## config.mk

```make
export PLATFORM = ihp-sg13g2
export DESIGN_NAME = l1_l2_rr_scheduler
export DESIGN_NICKNAME = d
export VERILOG_FILES = /design/src/rtl/lc3b_types.sv /design/src/rtl/l1_l2_rr_scheduler_rr_pick2.sv /design/src/rtl/l1_l2_rr_scheduler.sv
export SDC_FILE = /design/constraint.sdc
export NUM_CORES = 1
export LEC_CHECK = 0
export BUFFER_PORTS_ARGS = -buffer_cell sg13g2_buf_2
export CORE_MARGIN = 20
export CORE_UTILIZATION = 48
export CTS_BUF_LIST = sg13g2_buf_8
export DETAILED_ROUTE_END_ITERATION = 16
export GPL_TIMING_DRIVEN = 0
export PLACE_DENSITY = 0.82
export SLEW_MARGIN = 15
export SYNTH_ARGS = -nofsm -noshare
export SYNTH_HDL_FRONTEND = slang
export SYNTH_HIERARCHICAL = 1
export SYNTH_SLANG_ARGS = --single-unit
```

## constraint.sdc

```tcl
create_clock -name clk -period 9.8 [get_ports clk]
set_input_delay 1.96 -clock clk [delete_from_list [all_inputs] [get_ports clk]]
set_output_delay 1.96 -clock clk [all_outputs]
set_load 0.03 [all_outputs]
```

## src/rtl/lc3b_types.sv

```systemverilog
// Shared LC-3b memory-hierarchy types: word/line widths plus the L1/L2 scheduler state and port ids.
package lc3b_types;

    typedef logic [15:0]  lc3b_word;
    typedef logic [127:0] lc3b_l1_line;

    typedef enum logic [2:0] {
        ARB_IDLE    = 3'd0,
        ARB_SERVE_I = 3'd1,
        ARB_SERVE_D = 3'd2,
        ARB_RESP_I  = 3'd3,
        ARB_RESP_D  = 3'd4
    } lc3b_arb_state_t;

    typedef enum logic {
        ICACHE = 1'b0,
        DCACHE = 1'b1
    } lc3b_arb_port_t;

endpackage

```

## src/rtl/l1_l2_rr_scheduler_rr_pick2.sv

```systemverilog
// Two-way round-robin pick: a lone requester always wins, a tie goes to the side not granted last.
module rr_pick2
    import lc3b_types::*;
(
    input  logic           req_i,
    input  logic           req_d,
    input  lc3b_arb_port_t last_grant,
    output logic           grant_valid,
    output lc3b_arb_port_t grant
);

    always_comb begin
        grant_valid = req_i | req_d;
        grant       = ICACHE;
        if (req_i && req_d) begin
            grant = (last_grant == ICACHE) ? DCACHE : ICACHE;
        end else if (req_d) begin
            grant = DCACHE;
        end
    end

endmodule

```

## src/rtl/l1_l2_rr_scheduler.sv

```systemverilog
// Shares the single L2 port between icache and dcache: latches one winner, runs one L2 transaction,
// then hands the line back with a one-cycle registered response.
module l1_l2_rr_scheduler
    import lc3b_types::*;
#(
    parameter int ADDR_WIDTH  = 16,
    parameter int LINE_WIDTH  = 128,
    parameter int OFFSET_BITS = 4
) (
    input  logic                  clk,
    input  logic                  rst,
    input  logic                  icache_read,
    input  logic [ADDR_WIDTH-1:0] icache_address,
    output logic                  icache_resp,
    output logic [LINE_WIDTH-1:0] icache_rdata,
    input  logic                  dcache_read,
    input  logic                  dcache_write,
    input  logic [ADDR_WIDTH-1:0] dcache_address,
    input  logic [LINE_WIDTH-1:0] dcache_wdata,
    output logic                  dcache_resp,
    output logic [LINE_WIDTH-1:0] dcache_rdata,
    output logic                  l2_read,
    output logic                  l2_write,
    output logic [ADDR_WIDTH-1:0] l2_address,
    output logic [LINE_WIDTH-1:0] l2_wdata,
    input  logic                  l2_resp,
    input  logic [LINE_WIDTH-1:0] l2_rdata,
    output logic                  busy
);

    lc3b_arb_state_t       state;
    lc3b_arb_port_t        last_grant;
    logic [ADDR_WIDTH-1:0] addr_q;
    logic [LINE_WIDTH-1:0] wdata_q;
    logic [LINE_WIDTH-1:0] rdata_q;
    logic                  write_q;

    logic                  grant_valid;
    lc3b_arb_port_t        grant;
    logic [ADDR_WIDTH-1:0] grant_addr;
    logic                  serving;

    rr_pick2 u_pick (
        .req_i       (icache_read),
        .req_d       (dcache_read | dcache_write),
        .last_grant  (last_grant),
        .grant_valid (grant_valid),
        .grant       (grant)
    );

    always_comb begin
        grant_addr                  = (grant == ICACHE) ? icache_address : dcache_address;
        grant_addr[OFFSET_BITS-1:0] = '0;
    end

    // A dcache read+write collision latches as a write; the icache side can only ever read.
    always_ff @(posedge clk or posedge rst) begin
        if (rst) begin
            state      <= ARB_IDLE;
            last_grant <= DCACHE;
            addr_q     <= '0;
            wdata_q    <= '0;
            rdata_q    <= '0;
            write_q    <= 1'b0;
        end else begin
            case (state)
                ARB_IDLE: begin
                    if (grant_valid) begin
                        state      <= (grant == ICACHE) ? ARB_SERVE_I : ARB_SERVE_D;
                        last_grant <= grant;
                        addr_q     <= grant_addr;
                        wdata_q    <= (grant == DCACHE) ? dcache_wdata : '0;
                        write_q    <= (grant == DCACHE) && dcache_write;
                    end
                end
                ARB_SERVE_I: begin
                    if (l2_resp) begin
                        rdata_q <= l2_rdata;
                        state   <= ARB_RESP_I;
                    end
                end
                ARB_SERVE_D: begin
                    if (l2_resp) begin
                        rdata_q <= l2_rdata;
                        state   <= ARB_RESP_D;
                    end
                end
                default: state <= ARB_IDLE;
            endcase
        end
    end

    // Outputs decode straight from state so an async reset drops the L2 strobes immediately.
    always_comb begin
        serving      = (state == ARB_SERVE_I) || (state == ARB_SERVE_D);
        l2_read      = serving && !write_q;
        l2_write     = serving && write_q;
        l2_address   = addr_q;
        l2_wdata     = wdata_q;
        icache_resp  = (state == ARB_RESP_I);
        dcache_resp  = (state == ARB_RESP_D);
        icache_rdata = icache_resp ? rdata_q : '0;
        dcache_rdata = dcache_resp ? rdata_q : '0;
        busy         = (state != ARB_IDLE);
    end

endmodule

```

==> results of run 1 <==
-- area by class of cell --
type,count,area [sq um],area share
plain buffers,80,1360,0.0425
clock buffers,49,1160,0.0362
flip-flops and latches,273,13400,0.419
inverters,8,43.5,0.00136
clock inverters,2,23.6,0.000739
multi-input cells,686,8820,0.276
repair buffers,808,7110,0.223
tie cells,4,29.0,0.000910
-- metal layers --
layer / up-vias / global-route usage / share of wire / wire length (um)
Metal1: 5380 / - / - / -
Metal3: 289 / 0.219 / 0.46 / 33800
Metal4: 2 / 0.00327 / 0.030 / 2250
Metal2: 5367 / 0.330 / 0.51 / 37800
Metal5: - / 0 / 0.00012 / 9
-- worst register-to-register path, stage delays in order, from the launching register on --
cell and delay, ns:
dfrbpq_1 0.17, buf_2 0.07, buf_1 0.14, nor3_2 0.23
buf_16 0.14, buf_1 0.52, buf_16 0.21, buf_1 0.26
mux2_1 0.23
-- final timing paths --
| check | startpoint | to | slack [ns] | cells after the start |
|---|---|---|---|---|
| setup / recovery | state[2]$_DFFE_PP0P_ | dcache_rdata[64] | 5.94 | 10 |
| hold / removal | state[2]$_DFFE_PP0P_ | state[0]$_DFFE_PP0P_ | 0.31 | 2 |
| setup reg to reg | state[2]$_DFFE_PP0P_ | rdata_q[116]$_DFFE_PP0P_ | 7.70 | 8 |
| hold reg to reg | state[2]$_DFFE_PP0P_ | state[0]$_DFFE_PP0P_ | 0.31 | 2 |
| max in group asynchronous | rst | l2_wdata[51]$_DFFE_PP0P_ | 6.68 | 8 |
| min in group asynchronous | rst | rdata_q[89]$_DFFE_PP0P_ | 2.25 | 4 |
-- stage by stage --
step / instances / total power (W)
after floorplan: 1051 / 0.00378
after global placement: 1737 / 0.00439
after detailed placement: 1857 / 0.00447
after CTS: 1908 / 0.00513
after global routing: 1910 / 0.00531
final: 1910 / 0.00513
-- flip-flops by register name, indices dropped and copies added (netlist names) --
register / count
rdata_q: 128
last_grant: 1
l2_address: 12
state: 3
write_q: 1
l2_wdata: 128
-- cells in the mapped netlist, drive strengths merged (2+ instances only) --
| cell type | n | area share |
|---|---|---|
| dfrbpq | 273 | 0.57 |
| nor3 | 5 | 0.0025 |
| a21oi | 2 | 0.00077 |
| nand2 | 3 | 0.00092 |
| buf | 80 | 0.057 |
| inv | 8 | 0.0018 |
| or2 | 2 | 0.00077 |
| mux2 | 282 | 0.22 |
| and2 | 386 | 0.15 |
-- power groups by stage --
stage,logic (W),registers (W),clock network [W]
global route,0.00211,0.00250,0.000699
finish,0.00200,0.00247,0.000658
global placement,0.00189,0.00250,0
CTS,0.00201,0.00246,0.000660
floorplan,0.00116,0.00262,0
detailed placement,0.00200,0.00247,0
-- cells by family (layout without fill, tap and decap cells) --
group | count (synthesis) | in the layout | synth area share
multiplexers | 282 | 282 | 0.217
flip-flops | 273 | 273 | 0.567
buffers and inverters | 88 | 947 | 0.0593
XOR/XNOR | 1 | 1 | 0.000615
AO/OA/AOI/OAI | 3 | 3 | 0.00138
AND/OR/NAND/NOR | 400 | 400 | 0.154
other | 1 | 4 | 0.000307
==> results.txt, run 1 <==
----------------------------------------------------
[Outcome]
  Run status ... finished clean

[Critical path]
  Most used cell along the critical path ... buf_2
  Kind of launch point of the worst setup path ... flop
  Cell type group with the largest total delay on the critical path ... buffers and inverters
  Total buffers and inverters traversed by the critical path ... 8
  Max FO, Critical Path ... 8
  Worst path max stage delay ... 0.26 ns
  Cell breakdown of the critical path ... buf_2 -> buf_1 -> and2_1 -> buf_2 -> buf_4 -> buf_1 -> buf_2 -> buf_1 -> and2_1 -> buf_2
  Data arrival, critical path ... approximately 1.9 ns
  Req. time, crit path ... 7.84 ns
  Critical path's slowest cell ... buf_1
  Start-to-end type of the worst setup path ... flop to output port
  Type of element capturing the critical path ... output port

[Power and ir drop]
  Switching power as a share of total power ... 0.296
  Part of the total power dissipated in the clock network ... 0.128
  Worst IR Drop VDD ... 1.64 mV
  Power density over the cells ... 161 nW/um^2
  Combinational power share ... 0.391
  Share of total power in sequential cells ... 0.481
  Static leakage ... between 1000 and 1500 nW
  Internal power summed over all cells ... 0.00361 W
  Switching power ... 0.00152 W

[Floorplanning]
  I/O pin cnt ... 699
  Number of cell rows ... 57
  Number of well taps ... 0
  Die width ... around 260 um
  Core area ... 47700 sq um
  DIE HEIGHT ... about 260 um
  Die area ... between 60000 and 70000 sq um
  Effective utilization at floorplan ... 0.495

[Detailed routing]
  Antenna-violating nets left ... 0
  Post-detailed-route via-to-cell ratio ... 5.78
  DRC Markers ... 0
  Vias ... 11000
  First-pass DRT Iterations ... 5
  Routed length per instance ... roughly 39 um
  Routed wire length ... 73900 um
  First-iteration detailed-routing DRC count ... just over 600

[STA]
  Largest clock skew in the final design ... 0.00637 ns
  Max-Slew Margin vs Limit ... 0.728
  Pins over their fanout limit ... 0
  Min Tclk post-route ... 3.86 ns
  Max Freq ... around 0.26 GHz
  Finish-stage setup viols ... 0
  Hold violation total from the final report ... 0
  Actual transition at the worst max-transition pin ... 0.682 ns
  Count of pins over their slew limit ... 0
  Sum Neg Setup Slack ... 0 ns
  Final setup margin ... 5.94 ns
  Unrepaired setup endpoints after global routing ... false
  Min Hold Slack ... between 0.3 and 0.4 ns
  Portion of the clock cycle consumed by the worst path in the final layout ... 0.394

[Placed design]
  Worst setup slack before clock tree synthesis ... roughly 6.0 ns
  Area of placed instances ... between 30000 and 40000 sq um
  HPWL after DPL ... 62800 um
  Port-buffer cells ... 686
  Global placer's final weighted congestion ... ~0.66

[Logic synthesis]
  Post-synthesis area per instance ... between 20 and 25 sq um
  Count of unique library cells instantiated by Yosys ... 22
  Portion of the post-synthesis area used by sequential elements ... 0.567
  Total number of yosys warnings ... 4
  Synth Flop Type ... dfrbpq_1
  Number of register bits inferred by synthesis ... 273
  Total standard cell area after synthesis ... 23600 sq um
  Cell count after synthesis ... 1048

[GRT]
  Pin count of the biggest net entering global routing ... 11
  Global-route usage over all layers ... 0.135
  Sum of overflow across all layers after global routing ... 0
  Initial antenna violation count ... 0
  Number of global-route vias before repair ... 11500
  First-pass GRT wire length ... 102000 um

[Clocking]
  Clock Sink Count ... 273
  TritonCTS clock tree ... done
  Resized cells post-CTS ... 0
  Cell chosen for the clock root ... buf_8
  Post-CTS Repair Setup Buffers ... 0
  Num CTS Buffers ... 44
  Latest clock arrival within the worst-skew pair ... 0.28 ns
  Maximum level of the CTS H-tree ... 3
  Number of buffers on the longest clock path ... 3
  Hold buffers post-CTS ... 0
  Clock transition at the registers of the reported paths ... 0.03 ns

[Finish]
  Fraction of final layout cells with drive strength greater than 1 ... 0.423
  Nets@finish ... 2199
  Fill cells ... 2207
  Antenna diode count ... 0
  Cell area after layout ... 31900 sq um
  Growth of design area from synthesis to finish ... 35.2%
  Commonest cells after routing, fill and taps aside ... 715 x buf_2, 386 x and2_1, 274 x mux2_1
  Final cell utilization of the core ... 0.669
  Most common library cell in the layout ignoring fill and taps ... buf_2

[Run]
  Max-cap violations ... 0

[Min path]
  Class of the tightest hold or removal check ... flop to flop

----------------------------------------------------
Note: power is estimated with default switching activity, not from simulation.
==> inputs of run 2 (changes only) <==
==> constraint.sdc (replaced) <==
create_clock -name clk -period 3.9 [get_ports clk]
set_input_delay 0.78 -clock clk [delete_from_list [all_inputs] [get_ports clk]]
set_output_delay 0.78 -clock clk [all_outputs]
set_load 0.03 [all_outputs]
==> run 2 against run 1 <==
  * Flip-flop and latch count is the same
  * Sequential power increased to 2.5 times the previous value
  * Routed wire length decreased by 0.23%
  * First-iteration DRC count up 12%
  * Register-to-register slack got worse by 5.9 ns
  * Critical path type unchanged
  * Critical endpoint is now dcache_rdata[103]
==> results.txt, run 2 (same netlist as run 1, synthesis figures left out) <==
----------------------------------------------------
[Outcome]
  Run status ... finished clean (unchanged)

[Floorplanning]
  I/O pin cnt ... 699 (unchanged)
  Die width ... 262 um (unchanged)
  DIE HEIGHT ... 262 um (unchanged)
  Die area ... 68500 sq um (unchanged)
  Effective utilization at floorplan ... 0.495 (unchanged)
  Number of well taps ... 0 (unchanged)
  Number of cell rows ... 57 (unchanged)
  Core area ... 47700 sq um (unchanged)

[Detailed routing]
  Post-detailed-route via-to-cell ratio ... 5.81 (was 5.78)
  Metal2 layer wirelength in the final routing ... 37700 um (was 37800 um)
  Antenna-violating nets left ... 0 (unchanged)
  First-iteration detailed-routing DRC count ... 693 (was 618)
  Routed length per instance ... 38.6 um (was 38.7 um)
  DRC Markers ... 0 (unchanged)
  Vias ... 11100 (was 11000)
  First-pass DRT Iterations ... 4 (was 5)
  Routed wl Metal4 ... 2570 um (was 2250 um)
  Detailed-routed wire length on Metal3 ... 33400 um (was 33800 um)
  Routed wire length ... 73700 um (was 73900 um)

[Clocking]
  Maximum level of the CTS H-tree ... 3 (unchanged)
  Hold buffers post-CTS ... 0 (unchanged)
  Num CTS Buffers ... 44 (unchanged)
  TritonCTS clock tree ... done (unchanged)
  Number of buffers on the longest clock path ... 3 (unchanged)
  Resized cells post-CTS ... 0 (unchanged)
  Clock transition at the registers of the reported paths ... 0.03 ns (about the same)
  Latest clock arrival within the worst-skew pair ... 0.29 ns (was 0.28 ns)
  Post-CTS Repair Setup Buffers ... 0 (unchanged)
  Clock Sink Count ... 273 (unchanged)
  Cell chosen for the clock root ... buf_8 (unchanged)

[Finish]
  Fraction of final layout cells with drive strength greater than 1 ... 0.424 (was 0.423)
  Fill cells ... 2181 (was 2207)
  Final Non-Filler Cells ... 1909 (was 1910)
  Final cell utilization of the core ... 0.669 (about the same)
  Growth of design area from synthesis to finish ... 35.2% (about the same)
  Nets@finish ... 2198 (was 2199)
  Commonest cells after routing, fill and taps aside ... 715 x buf_2, 386 x and2_1, 274 x mux2_1 (unchanged)
  Antenna diode count ... 0 (unchanged)
  Most common library cell in the layout ignoring fill and taps ... buf_2 (unchanged)

[STA]
  Min Tclk post-route ... 2.72 ns
  Unrepaired setup endpoints after global routing ... false (unchanged)
  Finish-stage setup viols ... 0 (unchanged)
  Max Freq ... 0.367 GHz
  Final setup margin ... 1.18 ns (was 5.94 ns)
  Hold violation total from the final report ... 0 (unchanged)
  Portion of the clock cycle consumed by the worst path in the final layout ... 0.699
  Min Hold Slack ... 0.311 ns (was 0.308 ns)
  Max-Slew Margin vs Limit ... 0.729 (was 0.728)
  Pins over their fanout limit ... 0 (unchanged)
  Count of pins over their slew limit ... 0 (unchanged)
  Actual transition at the worst max-transition pin ... 0.679 ns (was 0.682 ns)
  Largest clock skew in the final design ... 0.00735 ns (was 0.00637 ns)

[Critical path]
  Cell breakdown of the critical path ... buf_2 -> buf_1 -> and2_1 -> buf_2 -> buf_4 -> buf_1 -> buf_2 -> buf_1 -> and2_1 -> buf_2 (unchanged)
  Type of element capturing the critical path ... output port (unchanged)
  Most used cell along the critical path ... buf_2 (unchanged)
  Start-to-end type of the worst setup path ... flop to output port (unchanged)
  Kind of launch point of the worst setup path ... flop (unchanged)
  Critical path's slowest cell ... buf_1 (unchanged)
  Max FO, Critical Path ... 8 (unchanged)
  Data arrival, critical path ... 1.94 ns (was 1.90 ns)
  Worst path max stage delay ... 0.28 ns (was 0.26 ns)
  Req. time, crit path ... 3.12 ns (was 7.84 ns)

[Placed design]
  Port-buffer cells ... 686 (unchanged)
  Number of instances in the placed design ... 1853 (was 1857)
  Worst setup slack before clock tree synthesis ... 1.30 ns (was 6.01 ns)
  Global placer's final weighted congestion ... 0.664 (was 0.661)
  HPWL after DPL ... 62400 um (was 62800 um)

[Min path]
  Class of the tightest hold or removal check ... flop to flop (unchanged)

[Run]
  Max-cap violations ... 0 (unchanged)

[GRT]
  Sum of overflow across all layers after global routing ... 0 (unchanged)
  Number of global-route vias before repair ... 11600 (was 11500)
  First-pass GRT wire length ... 101000 um (was 102000 um)
  Global-route usage over all layers ... 0.134 (was 0.135)
  Pin count of the biggest net entering global routing ... 11 (unchanged)
  Initial antenna violation count ... 0 (unchanged)

[Power and ir drop]
  Static leakage ... 1270 nW (was 1260 nW)
  Power density over the cells ... 404 nW/um^2 (was 161 nW/um^2)
  Worst IR Drop VDD ... 3.96 mV (was 1.64 mV)
  Final Total Pwr ... 0.0129 W (was 0.00513 W)

----------------------------------------------------
==> run 2: cell types whose count changed in the layout (fill, tap and decap cells not counted), sizes merged <==
cell,before,now
buf,937,936
==> run 2: critical path: cells and delay by family, from the launching register on <==
family | cells | cell delay [ns]
AND/OR/NAND/NOR | 2 | 0.28
flip-flops | 1 | 0.17
buffers and inverters | 8 | 1.21
==> run 2: area by class of cell <==
class / count / area [sq um] / share of cell area
inverters: 8 / 45.4 / 0.00142
tie cells: 4 / 29.0 / 0.000910
multi-input cells: 686 / 8820 / 0.277
plain buffers: 80 / 1360 / 0.0425
clock inverters: 2 / 23.6 / 0.000739
repair buffers: 807 / 7100 / 0.223
flip-flops and latches: 273 / 13400 / 0.419
clock buffers: 49 / 1160 / 0.0362
==> run 2: worst paths after layout <==
check | slack, ns | to | cells after the start | startpoint
max in group asynchronous | 2.09 | l2_wdata[84]$_DFFE_PP0P_ | 7 | rst
hold reg to reg | 0.31 | state[1]$_DFFE_PP0P_ | 2 | state[2]$_DFFE_PP0P_
setup / recovery | 1.18 | dcache_rdata[103] | 10 | state[2]$_DFFE_PP0P_
min in group asynchronous | 1.09 | rdata_q[112]$_DFFE_PP0P_ | 4 | rst
hold / removal | 0.31 | state[1]$_DFFE_PP0P_ | 2 | state[2]$_DFFE_PP0P_
setup reg to reg | 1.81 | rdata_q[117]$_DFFE_PP0P_ | 8 | state[2]$_DFFE_PP0P_
==> run 2: metrics by stage <==
stage               area [sq um]  TNS, ns
finish                     31900        0
global route               31900        0
CTS                        31900        0
detailed placement         30700        0
global placement           29900   -86.33
floorplan                  23600        0
==> run 2: power breakdown <==
group | switching [W] | total [W] | internal (W)
combinational | 0.00248 | 0.00503 | 0.00255
sequential | 0.000602 | 0.00619 | 0.00559
clock | 0.000726 | 0.00166 | 0.000931
==> run 2: metal layers <==
metal   track usage  part of all wire  vias up
Metal5            0           0.00050        -
Metal4      0.00686             0.035        2
Metal3        0.217              0.45      271
Metal2        0.325              0.51     5426
Metal1            -                 -     5386
==> inputs of run 3 (changes only) <==
--- a/config.mk
+++ b/config.mk
@@ -5,13 +5,14 @@
 export SDC_FILE = /design/constraint.sdc
 export NUM_CORES = 1
 export LEC_CHECK = 0
+export ABC_AREA = 1
 export BUFFER_PORTS_ARGS = -buffer_cell sg13g2_buf_2
 export CORE_MARGIN = 20
-export CORE_UTILIZATION = 48
+export CORE_UTILIZATION = 44
 export CTS_BUF_LIST = sg13g2_buf_8
 export DETAILED_ROUTE_END_ITERATION = 16
 export GPL_TIMING_DRIVEN = 0
-export PLACE_DENSITY = 0.82
+export PLACE_DENSITY = 0.8
 export SLEW_MARGIN = 15
 export SYNTH_ARGS = -nofsm -noshare
 export SYNTH_HDL_FRONTEND = slang
==> constraint.sdc (replaced) <==
create_clock -name clk -period 2.4 [get_ports clk]
set_input_delay 0.48 -clock clk [delete_from_list [all_inputs] [get_ports clk]]
set_output_delay 0.48 -clock clk [all_outputs]
set_load 0.03 [all_outputs]
==> run 3 against run 2 <==
  * Worst setup slack got worse by 0.94 ns
  * Combinational power increased by 74%
  * Sequential share of layout area decreased by 0.090 points
  * Critical endpoint is now dcache_rdata[100]
  * Clock-buffer cell count unchanged
  * Critical path type unchanged
  * Clock skew up 0.0020 ns
  * Die area increased by 7.3%
  * Total power increased by 61%
  * Via count is 15% higher
==> results.txt, run 3 <==
----------------------------------------------------
[STA]
  Sum Neg Setup Slack ... 0 ns (unchanged)
  Pins over their fanout limit ... 0 (unchanged)
  Unrepaired setup endpoints after global routing ... false (unchanged)
  Min Tclk post-route ... 2.17 ns
  Actual transition at the worst max-transition pin ... 0.415 ns (was 0.679 ns)
  Finish-stage setup viols ... 0 (unchanged)
  Final setup margin ... 0.231 ns (was 1.18 ns)
  Largest clock skew in the final design ... 0.00940 ns (was 0.00735 ns)
  Max-Slew Margin vs Limit ... 0.834 (was 0.729)
  Hold violation total from the final report ... 0 (unchanged)
  Max Freq ... 0.461 GHz
  Portion of the clock cycle consumed by the worst path in the final layout ... 0.904
  Count of pins over their slew limit ... 0 (unchanged)

[Logic synthesis]
  Cell count after synthesis ... 1485 (was 1048)
  Post-synthesis area per instance ... 15.8 sq um (was 22.5 sq um)
  Cell type with the largest total area after synthesis ... dfrbpq_1 (unchanged)
  Total standard cell area after synthesis ... 23500 sq um (was 23600 sq um)
  Synth Flop Type ... dfrbpq_1 (unchanged)
  Most common cell in the synthesized netlist ... nor2_1 (was and2_1)
  Portion of the post-synthesis area used by sequential elements ... 0.569 (was 0.567)
  Number of register bits inferred by synthesis ... 273 (unchanged)
  Synth top area share ... 0.569 (was 0.567)
  Top area cells in the synthesized netlist ... dfrbpq_1 57%, nor2_1 12%, inv_1 6.2% (was dfrbpq_1 57%, mux2_1 21%, and2_1 15%)
  Total number of yosys warnings ... 4 (unchanged)
  Most numerous cell types in the synthesized netlist ... 375 x nor2_1, 273 x dfrbpq_1, 266 x inv_1 (was 386 x and2_1, 274 x mux2_1, 273 x dfrbpq_1)
  Count of unique library cells instantiated by Yosys ... 21 (was 22)

[Power and ir drop]
  Part of the total power dissipated in the clock network ... 0.129 (about the same)
  Power density over the cells ... 649 nW/um^2 (was 404 nW/um^2)
  Internal power summed over all cells ... 0.0133 W (was 0.00907 W)
  Combinational power share ... 0.422 (was 0.390)
  Switching power as a share of total power ... 0.357 (was 0.296)
  Static leakage ... 1520 nW (was 1270 nW)
  Worst IR Drop VDD ... 13.6 mV (was 3.96 mV)
  Switching power ... 0.00741 W (was 0.00381 W)
  Share of total power in sequential cells ... 0.450 (was 0.481)

[Detailed routing]
  First-pass DRT Iterations ... 4 (unchanged)
  Routed wire length ... 77000 um (was 73700 um)
  Metal2 layer wirelength in the final routing ... 35800 um (was 37700 um)
  Detailed-routed wire length on Metal3 ... 38800 um (was 33400 um)
  First-iteration detailed-routing DRC count ... 835 (was 693)
  Vias ... 12800 (was 11100)
  Post-detailed-route via-to-cell ratio ... 5.41 (was 5.81)
  DRC Markers ... 0 (unchanged)
  Antenna-violating nets left ... 0 (unchanged)
  Routed length per instance ... 32.5 um (was 38.6 um)
  Routed wl Metal4 ... 2320 um (was 2570 um)

[Critical path]
  Most used cell along the critical path ... buf_2 (unchanged)
  Length in cells of the worst reg-to-reg path ... 14 (was 8)
  Critical path's slowest cell ... dfrbpq_1 (was buf_1)
  Worst R2R End ... l2_wdata[42]$_DFFE_PP0P_ (was rdata_q[117]$_DFFE_PP0P_)
  Register-to-register path setup slack ... 0.43 ns (was 1.81 ns)
  Type of element capturing the critical path ... output port (unchanged)
  Kind of launch point of the worst setup path ... flop (unchanged)
  Capturing element of the worst setup path ... dcache_rdata[100] (was dcache_rdata[103])
  Data arrival, critical path ... 1.69 ns (was 1.94 ns)
  Req. time, crit path ... 1.92 ns (was 3.12 ns)
  Source of the critical timing path ... state[2]$_DFFE_PP0P_ (unchanged)
  Max FO, Critical Path ... 8 (unchanged)
  FF-to-FF Start ... state[1]$_DFFE_PP0P_ (was state[2]$_DFFE_PP0P_)
  Cell breakdown of the critical path ... inv_1 -> nor3_2 -> inv_1 -> buf_2 -> buf_1 -> buf_1 -> buf_2 -> nor2_1 -> buf_2 (was buf_2 -> buf_1 -> and2_1 -> buf_2 -> buf_4 -> buf_1 -> buf_2 -> buf_1 -> and2_1 -> buf_2)
  Start-to-end type of the worst setup path ... flop to output port (unchanged)
  Worst path max stage delay ... 0.21 ns (was 0.28 ns)

[Clocking]
  Clock Sink Count ... 273 (unchanged)
  Post-CTS Repair Setup Buffers ... 0 (unchanged)
  Hold buffers post-CTS ... 0 (unchanged)
  Number of buffers on the longest clock path ... 3 (unchanged)
  Num CTS Buffers ... 44 (unchanged)
  Cell chosen for the clock root ... buf_8 (unchanged)
  Clock transition at the registers of the reported paths ... 0.03 ns (about the same)
  Maximum level of the CTS H-tree ... 3 (unchanged)
  TritonCTS clock tree ... done (unchanged)
  Latest clock arrival within the worst-skew pair ... 0.28 ns (was 0.29 ns)

[Placed design]
  Global placer's final weighted congestion ... 0.663 (was 0.664)
  HPWL after DPL ... 66000 um (was 62400 um)
  Number of instances in the placed design ... 2307 (was 1853)
  Port-buffer cells ... 686 (unchanged)
  Worst setup slack before clock tree synthesis ... -0.155 ns (was 1.30 ns)
  Area of placed instances ... 30700 sq um (about the same)

[Finish]
  Most common library cell in the layout ignoring fill and taps ... buf_2 (unchanged)
  Final cell utilization of the core ... 0.611 (was 0.669)
  Total area of sequential cells ... 13400 sq um (unchanged)
  Commonest cells after routing, fill and taps aside ... 718 x buf_2, 375 x nor2_1, 273 x dfrbpq_1 (was 715 x buf_2, 386 x and2_1, 274 x mux2_1)
  Nets@finish ... 2654 (was 2198)
  Multi-input gate area in the final layout ... 7130 sq um (was 8820 sq um)
  Growth of design area from synthesis to finish ... 36.0% (was 35.2%)
  Fill cells ... 2714 (was 2181)
  Antenna diode count ... 0 (unchanged)
  Cell area after layout ... 32000 sq um (was 31900 sq um)
  Fraction of final layout cells with drive strength greater than 1 ... 0.397 (was 0.424)
  Final Non-Filler Cells ... 2365 (was 1909)

[GRT]
  Pin count of the biggest net entering global routing ... 11 (unchanged)
  Number of global-route vias before repair ... 12900 (was 11600)
  Global-route usage over all layers ... 0.131 (was 0.134)
  Initial antenna violation count ... 0 (unchanged)
  First-pass GRT wire length ... 106000 um (was 101000 um)
  Sum of overflow across all layers after global routing ... 0 (unchanged)

[Floorplanning]
  Die width ... 271 um (was 262 um)
  Core area ... 52400 sq um (was 47700 sq um)
  Number of cell rows ... 60 (was 57)
  I/O pin cnt ... 699 (unchanged)
  Die area ... 73500 sq um (was 68500 sq um)
  Effective utilization at floorplan ... 0.449 (was 0.495)
  DIE HEIGHT ... 271 um (was 262 um)
  Number of well taps ... 0 (unchanged)

[Outcome]
  Run status ... finished clean (unchanged)

[Run]
  Max-cap violations ... 0 (unchanged)

[Min path]
  Class of the tightest hold or removal check ... flop to flop (unchanged)

----------------------------------------------------
run 3: cell count changes in the layout (fill, tap and decap cells not counted), sizes merged, moves of 132 or more:
cell / previous run / this run
nor2: 1 / 388
and2: 386 / 0
mux2: 282 / 0
inv: 10 / 272
o21ai: 0 / 153
nand2: 3 / 151
a21oi: 2 / 134
run 3: timing repair:
item | in CTS | in global routing
setup endpoints to repair | 3 | 77
hold endpoints to repair | 0 | 0
gates resized for setup | 1 | 5
run 3: final cells by class:
class,count,share of cell area
Inverter,270,0.0465
Timing Repair Buffer,826,0.227
Multi-Input combinational cell,846,0.223
Clock inverter,2,0.000567
Buffer,95,0.0481
Tie cell,4,0.000908
Clock buffer,49,0.0361
Sequential cell,273,0.418
run 3: logic make-up (layout without fill, tap and decap cells):
| group | count (synthesis) | after routing | synth area share |
|---|---|---|---|
| compound gates | 287 | 287 | 0.111 |
| buf+inv | 365 | 1242 | 0.128 |
| flops | 273 | 273 | 0.569 |
| other cells | 1 | 4 | 0.000309 |
| simple gates | 559 | 559 | 0.192 |
run 3: how the worst min path moves through the flow:
stage / from / to / slack, ns / depth (start not counted)
floorplan: rdata_q[115]$_DFFE_PP0P_ / rdata_q[115]$_DFFE_PP0P_ / 0.28 / 2
global placement: l2_address[14]$_DFFE_PP0P_ / l2_address[14]$_DFFE_PP0P_ / 0.28 / 2
detailed placement: l2_address[14]$_DFFE_PP0P_ / l2_address[14]$_DFFE_PP0P_ / 0.28 / 2
CTS: l2_address[7]$_DFFE_PP0P_ / l2_address[7]$_DFFE_PP0P_ / 0.29 / 2
global route: l2_address[4]$_DFFE_PP0P_ / l2_address[4]$_DFFE_PP0P_ / 0.30 / 2
finish: l2_address[7]$_DFFE_PP0P_ / l2_address[7]$_DFFE_PP0P_ / 0.29 / 2
run 3: metal layers:
| layer | GRT usage | up-vias | share of wire |
|---|---|---|---|
| Metal2 | 0.293 | 5987 | 0.47 |
| Metal4 | 0.00212 | 6 | 0.030 |
| Metal1 | - | 6461 | - |
| Metal3 | 0.232 | 343 | 0.50 |
| Metal5 | 0.000423 | - | 0.0013 |
run 3: worst max-delay path: cells and delay by family (launching register included):
family,cells,cell delay [ns]
buffers and inverters,7,0.95
flip-flops,1,0.21
AND/OR/NAND/NOR,2,0.25
run 3: power groups by stage:
stage | Sequential, W | Clock [W] | Combinational (W)
after detailed placement | 0.00936 | 0 | 0.00871
after CTS | 0.00932 | 0.00268 | 0.00872
after floorplan | 0.0101 | 0 | 0.00446
after global routing | 0.00943 | 0.00283 | 0.00937
after global placement | 0.00935 | 0 | 0.00808
final | 0.00933 | 0.00267 | 0.00875
run 3: per-stage QoR:
step / hold WS, ns / total power (W)
finish: 0.292 / 0.0207
CTS: 0.292 / 0.0207
global placement: 0.280 / 0.0174
global route: 0.302 / 0.0216
floorplan: 0.282 / 0.0146
detailed placement: 0.278 / 0.0181
